--- src/rtl/crypto_stream_ctrl_pkg.sv ---
// Shared definitions for the crypto stream sequencer: FSM state encoding
// and default operand widths.
package crypto_stream_ctrl_pkg;

  localparam int DATA_W_DEF = 8;
  localparam int ADDR_W_DEF = 8;

  typedef enum logic [2:0] {
    S_IDLE  = 3'd0,
    S_READ  = 3'd1,
    S_WAIT  = 3'd2,
    S_XFORM = 3'd3,
    S_WRITE = 3'd4,
    S_DONE  = 3'd5
  } state_t;

endpackage

--- src/rtl/crypto_stream_ctrl.sv ---
// Streams len bytes from src through the external combinational crypto unit
// into dst, one byte every four cycles, with abort and synchronous reset.
module crypto_stream_ctrl
  import crypto_stream_ctrl_pkg::*;
#(
  parameter int DATA_W     = DATA_W_DEF,
  parameter int ADDR_W     = ADDR_W_DEF,
  parameter bit KEY_ROTATE = 1'b1
) (
  input  logic              clk,
  input  logic              reset,
  input  logic              start,
  input  logic              abort,
  input  logic [ADDR_W-1:0] src_addr,
  input  logic [ADDR_W-1:0] dst_addr,
  input  logic [ADDR_W-1:0] len,
  input  logic [DATA_W-1:0] key,
  output logic              busy,
  output logic              done,
  output logic              aborted,
  output logic              mem_rd_en,
  output logic [ADDR_W-1:0] mem_rd_addr,
  input  logic [DATA_W-1:0] mem_rd_data,
  output logic              mem_wr_en,
  output logic [ADDR_W-1:0] mem_wr_addr,
  output logic [DATA_W-1:0] mem_wr_data,
  output logic [DATA_W-1:0] crypto_in,
  output logic [DATA_W-1:0] crypto_key,
  input  logic [DATA_W-1:0] crypto_out
);

  state_t            state;
  logic [ADDR_W-1:0] src_ptr;
  logic [ADDR_W-1:0] dst_ptr;
  logic [ADDR_W-1:0] remaining;
  logic [DATA_W-1:0] key_reg;
  logic              abort_flag;

  // Outputs are registered from the next state, so each strobe lines up with
  // the state it belongs to; done/aborted trail the DONE state by one cycle.
  always_ff @(posedge clk) begin
    if (reset) begin
      state       <= S_IDLE;
      src_ptr     <= '0;
      dst_ptr     <= '0;
      remaining   <= '0;
      key_reg     <= '0;
      abort_flag  <= 1'b0;
      busy        <= 1'b0;
      done        <= 1'b0;
      aborted     <= 1'b0;
      mem_rd_en   <= 1'b0;
      mem_rd_addr <= '0;
      mem_wr_en   <= 1'b0;
      mem_wr_addr <= '0;
      mem_wr_data <= '0;
      crypto_in   <= '0;
      crypto_key  <= '0;
    end else begin
      mem_rd_en <= 1'b0;
      mem_wr_en <= 1'b0;
      done      <= 1'b0;
      aborted   <= 1'b0;

      case (state)
        S_IDLE: begin
          if (start && !abort) begin
            src_ptr    <= src_addr;
            dst_ptr    <= dst_addr;
            remaining  <= len;
            key_reg    <= key;
            abort_flag <= 1'b0;
            if (len == '0) begin
              state <= S_DONE;
              busy  <= 1'b0;
            end else begin
              state       <= S_READ;
              busy        <= 1'b1;
              mem_rd_en   <= 1'b1;
              mem_rd_addr <= src_addr;
            end
          end
        end

        S_READ: begin
          if (abort) begin
            state      <= S_DONE;
            busy       <= 1'b0;
            abort_flag <= 1'b1;
          end else begin
            state <= S_WAIT;
          end
        end

        // crypto_in doubles as the captured read data for the XFORM cycle.
        S_WAIT: begin
          if (abort) begin
            state      <= S_DONE;
            busy       <= 1'b0;
            abort_flag <= 1'b1;
          end else begin
            state      <= S_XFORM;
            crypto_in  <= mem_rd_data;
            crypto_key <= key_reg;
          end
        end

        S_XFORM: begin
          if (abort) begin
            state      <= S_DONE;
            busy       <= 1'b0;
            abort_flag <= 1'b1;
          end else begin
            state       <= S_WRITE;
            mem_wr_en   <= 1'b1;
            mem_wr_addr <= dst_ptr;
            mem_wr_data <= crypto_out;
          end
        end

        // The write strobed this cycle lands regardless of abort.
        S_WRITE: begin
          src_ptr   <= src_ptr + ADDR_W'(1);
          dst_ptr   <= dst_ptr + ADDR_W'(1);
          remaining <= remaining - ADDR_W'(1);
          if (KEY_ROTATE) begin
            key_reg <= {key_reg[DATA_W-2:0], key_reg[DATA_W-1]};
          end
          if (abort) begin
            state      <= S_DONE;
            busy       <= 1'b0;
            abort_flag <= 1'b1;
          end else if (remaining == ADDR_W'(1)) begin
            state <= S_DONE;
            busy  <= 1'b0;
          end else begin
            state       <= S_READ;
            mem_rd_en   <= 1'b1;
            mem_rd_addr <= src_ptr + ADDR_W'(1);
          end
        end

        S_DONE: begin
          state   <= S_IDLE;
          done    <= 1'b1;
          aborted <= abort_flag;
        end

        default: begin
          state <= S_IDLE;
          busy  <= 1'b0;
        end
      endcase
    end
  end

endmodule

--- config.mk ---
export PLATFORM = ihp-sg13g2
export DESIGN_NAME = crypto_stream_ctrl
export DESIGN_NICKNAME = d
export VERILOG_FILES = /design/src/rtl/crypto_stream_ctrl_pkg.sv /design/src/rtl/crypto_stream_ctrl.sv
export SDC_FILE = /design/constraint.sdc
export NUM_CORES = 1
export LEC_CHECK = 0
export BUFFER_PORTS_ARGS = -buffer_cell sg13g2_buf_2
export CORE_ASPECT_RATIO = 0.8
export CORE_MARGIN = 25
export CORE_UTILIZATION = 27
export CTS_CLUSTER_DIAMETER = 150
export DETAILED_ROUTE_END_ITERATION = 8
export PLACE_DENSITY = 0.48
export SLEW_MARGIN = 20
export SYNTH_ARGS = -nofsm -noshare
export SYNTH_HDL_FRONTEND = slang
export SYNTH_SLANG_ARGS = --single-unit
export TNS_END_PERCENT = 30
--- constraint.sdc ---
create_clock -name clk -period 2.1 [get_ports clk]
set_clock_uncertainty 0.05 [all_clocks]
set_input_delay 0.21 -clock clk [delete_from_list [all_inputs] [get_ports clk]]
set_output_delay 0.21 -clock clk [all_outputs]
set_load 0.01 [all_outputs]
; Yosys cells after proc, flatten, opt, wreduce, memory -nomap -nowiden
; Cells that the tools add are included.
[word_totals]
out_inout_bits = 45
wordCells = 87
ff_bits = 81
[classes]
eq_ne = 13
muxes = 36
n_reduce_logical = 16
bitwise = 3
n_addsub = 3
[ops]
columns = operator, count
row1 = case mux 8 bit (2 select lines), 5
row2 = 2-to-1 mux 8 bit, 8
row3 = 2-to-1 mux 3 bit, 6
row4 = "adder 8 x 1 -> 8 bit, second input constant", 2
row5 = case mux 3 bit (5 select lines), 1
row6 = 2-to-1 mux 1 bit, 13
row7 = "equality test 8 x 1 -> 1 bit, second input constant", 1
row8 = zero test 8 bit, 1
row9 = "!= test 2 bit, second input constant", 4
row10 = "subtractor 8 x 1 -> 8 bit, second input constant", 1
row11 = "equality test 3 x 2 -> 1 bit, second input constant", 2
row12 = "equality test 3 bit, second input constant", 2
row13 = AND reduction 2 bit, 3
row14 = AND reduction 5 bit, 1
row15 = "!= test 2 x 1 -> 1 bit, second input constant", 2
row16 = case mux 1 bit (2 select lines), 2
row17 = case mux 1 bit (4 select lines), 1
row18 = AND reduction 4 bit, 1
row19 = nonzero test 2 bit, 2
row20 = OR reduction 2 bit, 2
row21 = OR reduction 4 bit, 1
row22 = "equality test 3 x 1 -> 1 bit, second input constant", 1
row23 = zero test 3 bit, 1
row24 = "!= test 3 bit, second input constant", 1
row25 = other kinds (5), 7

; Longest topological paths before layout
; Gate-level depths: netlist of the first run.
[depth]
depth_word = 4
ltp_mapped = 8
ltp_nobuf = 5

; Least setup slack after synthesis of the first run
; No wires, ideal clock.
[synth_path]
path_kind = register to register
startpoint = register state[1]
endpoint = register remaining[1]
required_time_ps = 1926
setup_time_ps = 124
path_stages_with_launch = 9
path_slack_ps = 948
t_arrival_ps = 979
synth_period_minus_slack_ps = 1152
path_cell_list = dfrbpq_1 buf_8 or2_1 buf_4 nor2_2 buf_8 mux2_1 a22oi_1 nor2_1
[synth_between]
elab_chain_len = 3
word_cells_on_any_way = 6
[synth_lines]
columns = element, line_no
row1 = from (decl), crypto_stream_ctrl.sv:32  ; state_t state;
row2 = from (signal assigned), crypto_stream_ctrl.sv:43  ; state <= S_IDLE;
row3 = from (signal assigned), crypto_stream_ctrl.sv:74  ; state <= S_DONE;
row4 = from (signal assigned), crypto_stream_ctrl.sv:77  ; state <= S_READ;
row5 = equality test 3 bit or zero test 3 bit (tied branches), crypto_stream_ctrl.sv:65  ; case (state)
row6 = nonzero test 2 bit (no source line) or != test 2 bit (tied branches), --
row7 = AND reduction 2 bit (no source line), --
row8 = to (signal assigned), crypto_stream_ctrl.sv:70  ; remaining <= len;
row9 = to (signal assigned), crypto_stream_ctrl.sv:125  ; remaining <= remaining - ADDR_W'(1);
row10 = to (decl), crypto_stream_ctrl.sv:35  ; logic [ADDR_W-1:0] remaining;
; Parallel ways exist; a longest one is shown, timed or not.
; A chain may end at the register's enable or synchronous reset.

; Worst setup path in the final report of the first run
[layout_path]
startpoint = register state[2]
endpoint = register key_reg[2]
[layout_between]
elab_chain_len = 3
word_cells_on_any_way = 6
[layout_lines]
columns = element, line_no
row1 = equality test 3 bit or zero test 3 bit (tied branches), crypto_stream_ctrl.sv:65
row2 = nonzero test 2 bit (no source line) or != test 2 bit (tied branches), --
row3 = AND reduction 2 bit (no source line), --
row4 = to (signal assigned), crypto_stream_ctrl.sv:71  ; key_reg <= key;
row5 = to (signal assigned), crypto_stream_ctrl.sv:127  ; key_reg <= {key_reg[DATA_W-2:0], key_reg[DATA_W-1]};
row6 = to (decl), crypto_stream_ctrl.sv:36  ; logic [DATA_W-1:0] key_reg;
; Parallel ways exist; a longest one is shown, timed or not.

==> results.ini, run 1 <==
[yosys]
synth_comb_area_leader = simple AND/OR/NAND/NOR gates
ys.warnings.count = 1
synth.cell_area_mm2 = 0.00752
synthXorXnorAreaFrac_pct = 1.54
synth_compound_area_share_pct = 14.2
synth-seq-area-share_pct = 52.8
syn_inst = 458
synth_flop_cell = dfrbpq_1
synth.avg_cell_area_um2 = 16.4
synthSimpleGateAreaFrac_pct = 21.3
synthMuxAreaShare_pct = 4.10
synth-seq-cells = 81
synth_cell_type_count = 32

[critical_path]
max_stage_delay_ns = 0.23
cpMaxStageDelayCell = buf_1
cp.required_ns = 2.21
cp_common_cell = buf_1
worst_setup_path_start_kind = register
arrival_ns = 1.62
path_cells = buf_1 -> buf_1 -> nand2_1 -> buf_1 -> mux2_1 -> nor2_1 -> nor3_1
cp_max_fo = 8
critical_path_class = register to register
cp-end-kind = register

[floorplan]
io_pins = 97
dieArea_mm2 = 0.0471
start_util_pct = 27.5
std_cell_rows = 39
dieWidth_um = 237
die_h_um = 199
core_area_mm2 = 0.0274
n_tap_cell = 0

[clock_tree]
cts_tree = done
cts_sinks = 81
clk_latency_ns = 0.30
clkTransAtPathRegs_ns = 0.03
ctsResizeCount = 0
h-tree-depth = 4
cts_setup_buffers = 0
cts_root_buffer = buf_8
cts_hold_buf = 0
cts_buffer_depth = 2
cts_buffers = 17

[timing]
fin_crit_ns = 1.51
grt_setup_unrepaired = false
tns_ns = 0
max_slew_margin_pct = 83.6
fanout_violations = 1
period_share_pct = 71.8
hold_viol = 0
max_freq_mhz = 663
worstMarginPinSlew_ns = 0.411
slew_viol_final = 0
setup_viol_count_final = 0

[routing]
drc = 0
drt_wl_total_mm = 17.2
wl_per_cell_um = 25.6
avgViaCountPerCell = 5.30
num_vias = 3569
drtAntennaViolNets = 0
dr.pass1.iters = 4
drt_iter0_markers = 185

[finish]
nNetsFinal = 713
final_core_util_pct = 35.6
design_area_mm2 = 0.00975
area_delta_synth_final_pct = 29.6
final_cell_mix = 99 x buf_2, 86 x nand2_1, 81 x dfrbpq_1, 81 x tiehi, 48 x a21oi_1
diodes = 0
fillers = 1814
seq_area_mm2 = 0.00397
drive_gt1_share_pct = 18.2
layout_commonest_cell = buf_2
multi_input_area_mm2 = 0.00309

[status]
status = finished with violations
violations = max-fanout violations

[pwr]
powerDensity_mw_per_mm2 = 433
vdd_drop_max_mv = 16.2
leakage_nw = 1140

[placed_design]
gp_congestion = 0.531
portBuffers = 96
place_area_mm2 = 0.00891
dpl.hpwl_mm = 14.1

[hold_path]
min_path_type = input pin to register

[global_routing]
grt_pass1_wl_mm = 26.5
antenna_found_initial = 0
grt_pass1_vias = 3962
grt_usage_pct = 5.00
grt_max_degree = 17
grt_overflow = 0

[flow_run]
cap_violations = 0

-- synthesized netlist by cell type, types with 2 or more instances --
cell	instances	area, um2
a21o_1	5	63.5
a21oi_1	48	435
a221oi_1	10	145
a22oi_1	9	97.6
and2_1	7	63.5
and3_1	3	38.1
buf_1	16	116
buf_2	7	63.5
buf_4	6	87.1
buf_8	4	94.3
dfrbpq_1	81	3970
inv_1	17	92.5
mux2_1	17	308
nand2_1	86	624
nand2b_1	6	54.4
nand3_1	16	145
nand4_1	4	43.5
nor2_1	33	240
nor2_2	4	43.5
nor2b_1	3	27.2
nor3_1	18	163
nor4_1	4	43.5
o21ai_1	36	327
or2_1	4	36.3
xnor2_1	6	87.1
xor2_1	2	29.0
-- report_power, final --
part           switching, mW  internal (mW)  total (mW)
clock network          0.528           1.16        1.69
registers             0.0453           2.19        2.23
logic                  0.174          0.124       0.298
total                  0.748           3.47        4.22
-- path summary, 6_finish.rpt --
path,to,slack [ns],startpoint,cells after the start
setup / recovery,key_reg[2],0.59,state[2],7
setup reg to reg,key_reg[2],0.59,state[2],7
hold / removal,mem_wr_data[2],0.03,crypto_out[2],3
hold reg to reg,mem_wr_data[2],0.24,mem_wr_data[2],2
-- final cells by class --
class                   instances  area share, %
multi-input cells             326           31.7
clock inverters                15          0.838
inverters                      17          0.950
flip-flops and latches         81           40.7
tie cells                      81           6.03
clock buffers                  17           7.69
repair buffers                137           12.0
-- kinds of logic (layout without fill, tap and decap cells) --
family | count (synthesis) | count (layout)
flops | 81 | 81
xor+xnor | 8 | 8
mux | 17 | 17
other cells | 1 | 81
simple gates | 193 | 193
compound gates | 108 | 108
buf+inv | 50 | 186
-- routing by layer --
metal   vias to the layer above  part of all wire (%)  routed length (um)  track usage, %
Metal3                       44                    47                8140            8.77
Metal1                     1969                     -                   -               -
Metal4                        2                   1.0                 178               0
Metal2                     1554                    52                8890            11.5
Metal5                        -                  0.13                  22               0
-- stage by stage --
step	hold slack, ns	power, mW	cells	setup slack, ns
floorplan	0.217	2.44	538	0.948
global placement	0.234	2.55	642	0.585
detailed placement	0.241	2.55	642	0.544
CTS	0.00787	4.27	674	0.545
global route	0.00631	4.38	674	0.409
finish	0.0342	4.22	674	0.592
-- worst max-delay path, delay by kind of cell, from the launching register on --
kind          cells  cell delay [ns]
buf+inv           3             0.63
simple gates      3             0.33
flops             1             0.18
mux               1             0.18
(Power assumes the default switching activity.)
==> inputs of run 2 (changes only) <==
- clock period: 2.1 -> 1.48 ns (I/O delays scaled with it)
==> results.ini, run 2 (same netlist as run 1, synthesis figures left out) <==
[clock_tree]
cts_tree = done
cts_sinks = 81  ; unchanged
cts_buffers = 17  ; unchanged
cts_root_buffer = buf_8
cts_buffer_depth = 2  ; unchanged
h-tree-depth = 4  ; unchanged
clk_latency_ns = 0.30  ; about the same
clkTransAtPathRegs_ns = 0.03  ; about the same

[routing]
drt_wl_total_mm = 17.5  ; +1.4%
drtAntennaViolNets = 0  ; unchanged
drc = 0  ; unchanged
routed.top_layer = Metal4
dr_wl_metal3_mm = 8.32  ; +2.3%
route.metal4.wl_um = 185  ; +3.9%
num_vias = 3687  ; +3.3%
drt_iter0_markers = 143  ; -23%
dr.pass1.iters = 4  ; unchanged
avgViaCountPerCell = 5.26  ; -0.67%
wl_per_cell_um = 24.9  ; -2.5%
metal2_length_mm = 8.96  ; +0.79%

[critical_path]
cp-end-kind = register
r2r_cells = 6  ; -1
cp.required_ns = 1.60  ; -0.61 ns
cp_max_fo = 8  ; unchanged
r2r-end = mem_rd_addr[2]
critical_path_class = input pin to register
r2r_slack_ns = 0.17  ; -0.42 ns
worst_setup_path_start_kind = input pin
arrival_ns = 1.45  ; -0.17 ns
reg2reg_from = state[0]

[timing]
fin_ws_ns = 0.142  ; -0.450 ns
fanout_violations = 1  ; unchanged
slew_viol_final = 0  ; unchanged
period_share_pct = 90.4
worstMarginPinSlew_ns = 0.316  ; -0.0948 ns
fin_crit_ns = 1.34
grt_setup_unrepaired = false
max_freq_mhz = 747
setup_viol_count_final = 0  ; unchanged
tns_ns = 0  ; unchanged
max_slew_margin_pct = 87.4  ; +3.8 points
hold_viol = 0  ; unchanged

[hold_path]
min_to = remaining[6]
hold_path.startpoint = len[6]
min_path_cells = 3  ; unchanged
min_path_type = input pin to register

[floorplan]
n_tap_cell = 0  ; unchanged
dieWidth_um = 237  ; unchanged
io_pins = 97  ; unchanged
dieArea_mm2 = 0.0471  ; unchanged
die_h_um = 199  ; unchanged
start_util_pct = 27.5  ; unchanged
std_cell_rows = 39  ; unchanged
core_area_mm2 = 0.0274  ; unchanged

[pwr]
p_comb_share_pct = 7.8  ; +0.7 points
p_sw_mw = 1.07  ; +44%
p_int_mw = 4.96  ; +43%
switching_share_pct = 17.8  ; +0.067 points
vdd_drop_max_mv = 7.95  ; -51%
seqPwrFrac_pct = 52.4  ; -0.5 points
powerDensity_mw_per_mm2 = 595  ; +37%
leakage_nw = 1120  ; -1.5%
p_clk_share_pct = 39.8  ; -0.2 points

[status]
violations = max-fanout violations
status = finished with violations

[placed_design]
portBuffers = 96  ; unchanged
place_area_mm2 = 0.00900  ; +0.92%
dpl.hpwl_mm = 14.0  ; -0.55%
dp_slack_ns = 0.120  ; -0.424 ns
gp_congestion = 0.533  ; +0.28%
numPlacedInstances = 648  ; +0.93%

[finish]
area_delta_synth_final_pct = 35.0
layout_commonest_cell = buf_2
diodes = 0  ; unchanged
fin_cells = 701  ; +4.0%
final_core_util_pct = 37.1  ; +1.5 points
seq_area_mm2 = 0.00397  ; unchanged
nNetsFinal = 740  ; +3.8%
fillers = 1791  ; -1.3%
design_area_mm2 = 0.0102  ; +4.2%
drive_gt1_share_pct = 18.7  ; +0.44 points
final_cell_mix = 104 x buf_2, 86 x nand2_1, 81 x dfrbpq_1, 81 x tiehi, 48 x a21oi_1
multi_input_area_mm2 = 0.00309  ; unchanged

[global_routing]
grt_overflow = 0  ; unchanged
grt_max_degree = 17  ; unchanged
grt_pass1_vias = 4019  ; +1.4%
grt_pass1_wl_mm = 26.8  ; +1.0%
antenna_found_initial = 0  ; unchanged
grt_usage_pct = 5.06  ; +0.068 points

[flow_run]
cap_violations = 0  ; unchanged

## run 2: cell count changes in the layout (fill, tap and decap cells not counted), sizes merged
cell | before | now
dlygate4sd3 | 0 | 19
buf | 154 | 162
## run 2: area by class of cell
class / count / area share, %
multi-input cells: 326 / 30.5
repair buffers: 164 / 15.6
tie cells: 81 / 5.79
clock inverters: 15 / 0.804
clock buffers: 17 / 7.38
flip-flops and latches: 81 / 39.1
inverters: 17 / 0.911
## run 2: what timing repair did
action                                 in CTS  in global routing
setup endpoints to repair                   0                  4
resized for setup                           0                  0
hold buffers                               19                  0
endpoints found under the hold margin      21                  0
setup buffers                               0                  2
## run 2: worst max-delay path by stage
stage                             from        endpoint  slack (ns)  cells past startpoint
after floorplan               state[1]    remaining[1]        0.33                      8
after global placement    remaining[1]  mem_rd_addr[7]        0.15                      7
after detailed placement  remaining[1]  mem_rd_addr[7]        0.12                      7
after CTS                 remaining[1]  mem_rd_addr[7]        0.11                      7
after global routing            len[0]  mem_rd_addr[6]        0.04                      9
final                           len[0]  mem_rd_addr[7]        0.14                      9
## run 2: layer usage
layer	vias to the layer above	GRT usage, %
Metal5	-	0
Metal4	0	0
Metal2	1621	11.5
Metal1	2032	-
Metal3	34	9.00
## run 2: metrics by stage
stage / total power [mW] / hold slack, ns
3_3_place_gp: 3.62 / 0.236
2_1_floorplan: 3.47 / 0.163
3_5_place_dp: 3.63 / 0.239
6_report: 6.04 / 0.0409
4_1_cts: 6.11 / 0.0201
5_1_grt: 6.27 / 0.0318
## run 2: critical path, cell delays in order
cell	delay, ns
dlygate4sd3_1	0.36
buf_2	0.09
nor4_1	0.13
nand2_1	0.17
a22oi_1	0.12
buf_2	0.16
buf_1	0.12
nand3_1	0.09
o21ai_1	0.05
## run 2: power groups by stage
stage / combinational, mW / clock [mW] / sequential (mW)
floorplan: 0.291 / 0 / 3.17
global placement: 0.429 / 0 / 3.19
detailed placement: 0.434 / 0 / 3.19
CTS: 0.467 / 2.48 / 3.16
global route: 0.526 / 2.57 / 3.17
finish: 0.470 / 2.40 / 3.17
==> inputs of run 3 (changes only) <==
- CORE_ASPECT_RATIO: 0.8 -> not set
==> results.ini, run 3 (same netlist as run 1, synthesis figures left out) <==
[clock_tree]
cts_root_buffer = buf_8
cts_tree = done
cts_buffer_depth = 2  ; unchanged
clkTransAtPathRegs_ns = 0.03  ; about the same
cts_buffers = 17  ; unchanged
clk_latency_ns = 0.29  ; about the same
h-tree-depth = 4  ; unchanged
cts_sinks = 81  ; unchanged

[floorplan]
start_util_pct = 27.9  ; +0.40 points
n_tap_cell = 0  ; unchanged
core_area_mm2 = 0.0270  ; -1.4%
dieWidth_um = 217  ; -8.3%
dieArea_mm2 = 0.0470  ; -0.22%
std_cell_rows = 43  ; +10%
die_h_um = 217  ; +8.8%
io_pins = 97  ; unchanged

[critical_path]
cp.required_ns = 1.61  ; about the same
critical_path_class = input pin to register
r2r_slack_ns = 0.13  ; -0.04 ns
worst_setup_path_start_kind = input pin
arrival_ns = 1.50  ; +0.05 ns
reg2reg_from = state[1]
r2r-end = remaining[5]
cp_max_fo = 8  ; unchanged
cp-end-kind = register
r2r_cells = 7  ; +1

[status]
status = finished with violations
violations = max-fanout violations

[pwr]
seqPwrFrac_pct = 52.5  ; about the same
p_comb_share_pct = 7.6  ; -0.2 points
leakage_nw = 1090  ; -2.6%
switching_share_pct = 17.7  ; -0.096 points
p_clk_share_pct = 39.9  ; about the same
p_int_mw = 4.96  ; -0.11%
vdd_drop_max_mv = 8.54  ; +7.5%
powerDensity_mw_per_mm2 = 594  ; -0.17%
p_total_mw = 6.02  ; -0.23%
p_sw_mw = 1.07  ; -0.77%

[global_routing]
antenna_found_initial = 0  ; unchanged
grt_max_degree = 17  ; unchanged
grt_pass1_vias = 3985  ; -0.85%
grt_usage_pct = 4.93  ; -0.14 points
grt_overflow = 0  ; unchanged
grt_pass1_wl_mm = 26.4  ; -1.5%

[routing]
dr.pass1.iters = 4  ; unchanged
wl_per_cell_um = 24.5  ; -1.5%
num_vias = 3767  ; +2.2%
avgViaCountPerCell = 5.36  ; +1.9%
drtAntennaViolNets = 0  ; unchanged
drc = 0  ; unchanged
drt_iter0_markers = 145  ; +1.4%
drt_wl_total_mm = 17.3  ; -1.2%

[hold_path]
min_path_cells = 3  ; unchanged
hold_path.startpoint = dst_addr[3]
min_path_type = input pin to register
min_to = dst_ptr[3]

[finish]
layout_commonest_cell = buf_2
design_area_mm2 = 0.0101  ; about the same
seq_area_mm2 = 0.00397  ; unchanged
diodes = 0  ; unchanged
fin_cells = 703  ; +0.29%
nNetsFinal = 742  ; +0.27%
final_cell_mix = 107 x buf_2, 85 x nand2_1, 81 x dfrbpq_1, 81 x tiehi, 48 x a21oi_1
area_delta_synth_final_pct = 34.9  ; about the same
drive_gt1_share_pct = 18.9  ; +0.23 points
fillers = 1778  ; -0.73%
multi_input_area_mm2 = 0.00310  ; +0.12%

[placed_design]
dpl.hpwl_mm = 13.6  ; -2.7%
numPlacedInstances = 650  ; +0.31%
place_area_mm2 = 0.00898  ; -0.12%
gp_congestion = 0.521  ; -2.2%
portBuffers = 96  ; unchanged

[timing]
setup_viol_count_final = 0  ; unchanged
tns_ns = 0  ; unchanged
fanout_violations = 1  ; unchanged
holdWs_ns = 0.0406  ; -0.000272 ns
grt_setup_unrepaired = false
max_slew_margin_pct = 88.6  ; +1.2 points
fin_crit_ns = 1.37  ; +0.0307 ns
worstMarginPinSlew_ns = 0.287  ; -0.0291 ns
period_share_pct = 92.5  ; +2.1 points
max_freq_mhz = 731  ; -2.2%
hold_viol = 0  ; unchanged
slew_viol_final = 0  ; unchanged

[flow_run]
cap_violations = 0  ; unchanged

-- run 3: per-layer routing --
| metal | GRT usage, % | routed length, um | vias to the layer above | part of all wire, % |
|---|---|---|---|---|
| Metal5 | 0 | 0 | - | 0 |
| Metal4 | 0.193 | 349 | 0 | 2.0 |
| Metal3 | 8.71 | 8380 | 50 | 49 |
| Metal2 | 11.0 | 8530 | 1694 | 49 |
| Metal1 | - | - | 2023 | - |
-- run 3: area by class of cell --
class                   count  area share (%)
clock inverters            15           0.805
flip-flops and latches     81            39.1
tie cells                  81            5.79
multi-input cells         326            30.5
repair buffers            166            15.5
inverters                  17           0.930
clock buffers              17            7.38
-- run 3: how the worst max path moves through the flow --
stage                     cells after the start              to          from  slack [ns]
after floorplan                               8    remaining[1]      state[1]        0.33
after global placement                        6  mem_rd_addr[2]  remaining[1]        0.09
after detailed placement                      6  mem_rd_addr[2]  remaining[2]        0.06
after CTS                                     6  mem_rd_addr[2]  remaining[2]        0.06
after global routing                          7      key_reg[0]      state[2]        0.02
final                                         8  mem_rd_addr[2]        len[0]        0.11
-- run 3: per-stage QoR --
stage,worst slack (ns),util [%]
after detailed placement,0.0640,33.3
after CTS,0.0557,37.5
after global routing,0.0215,37.6
after floorplan,0.328,-
final,0.111,37.6
after global placement,0.0876,33.3
-- run 3: timing repair --
action,4_1_cts,5_1_grt
endpoints found under the setup margin,0,10
gates resized for setup,0,3
hold buffers,19,0
setup buffers,0,2
hold endpoints to repair,21,0
-- run 3: power groups by stage --
stage	clock, mW	combinational (mW)	sequential (mW)
after floorplan	0	0.291	3.17
after CTS	2.47	0.457	3.17
final	2.40	0.457	3.17
after detailed placement	0	0.424	3.19
after global routing	2.54	0.517	3.18
after global placement	0	0.421	3.19
-- run 3: critical path: stages --
cell and delay [ns]:
dlygate4sd3_1 0.36, buf_2 0.09, nor4_1 0.17, nand2_2 0.12, a22oi_1 0.17, buf_2 0.19, mux2_1 0.18, and2_1 0.08
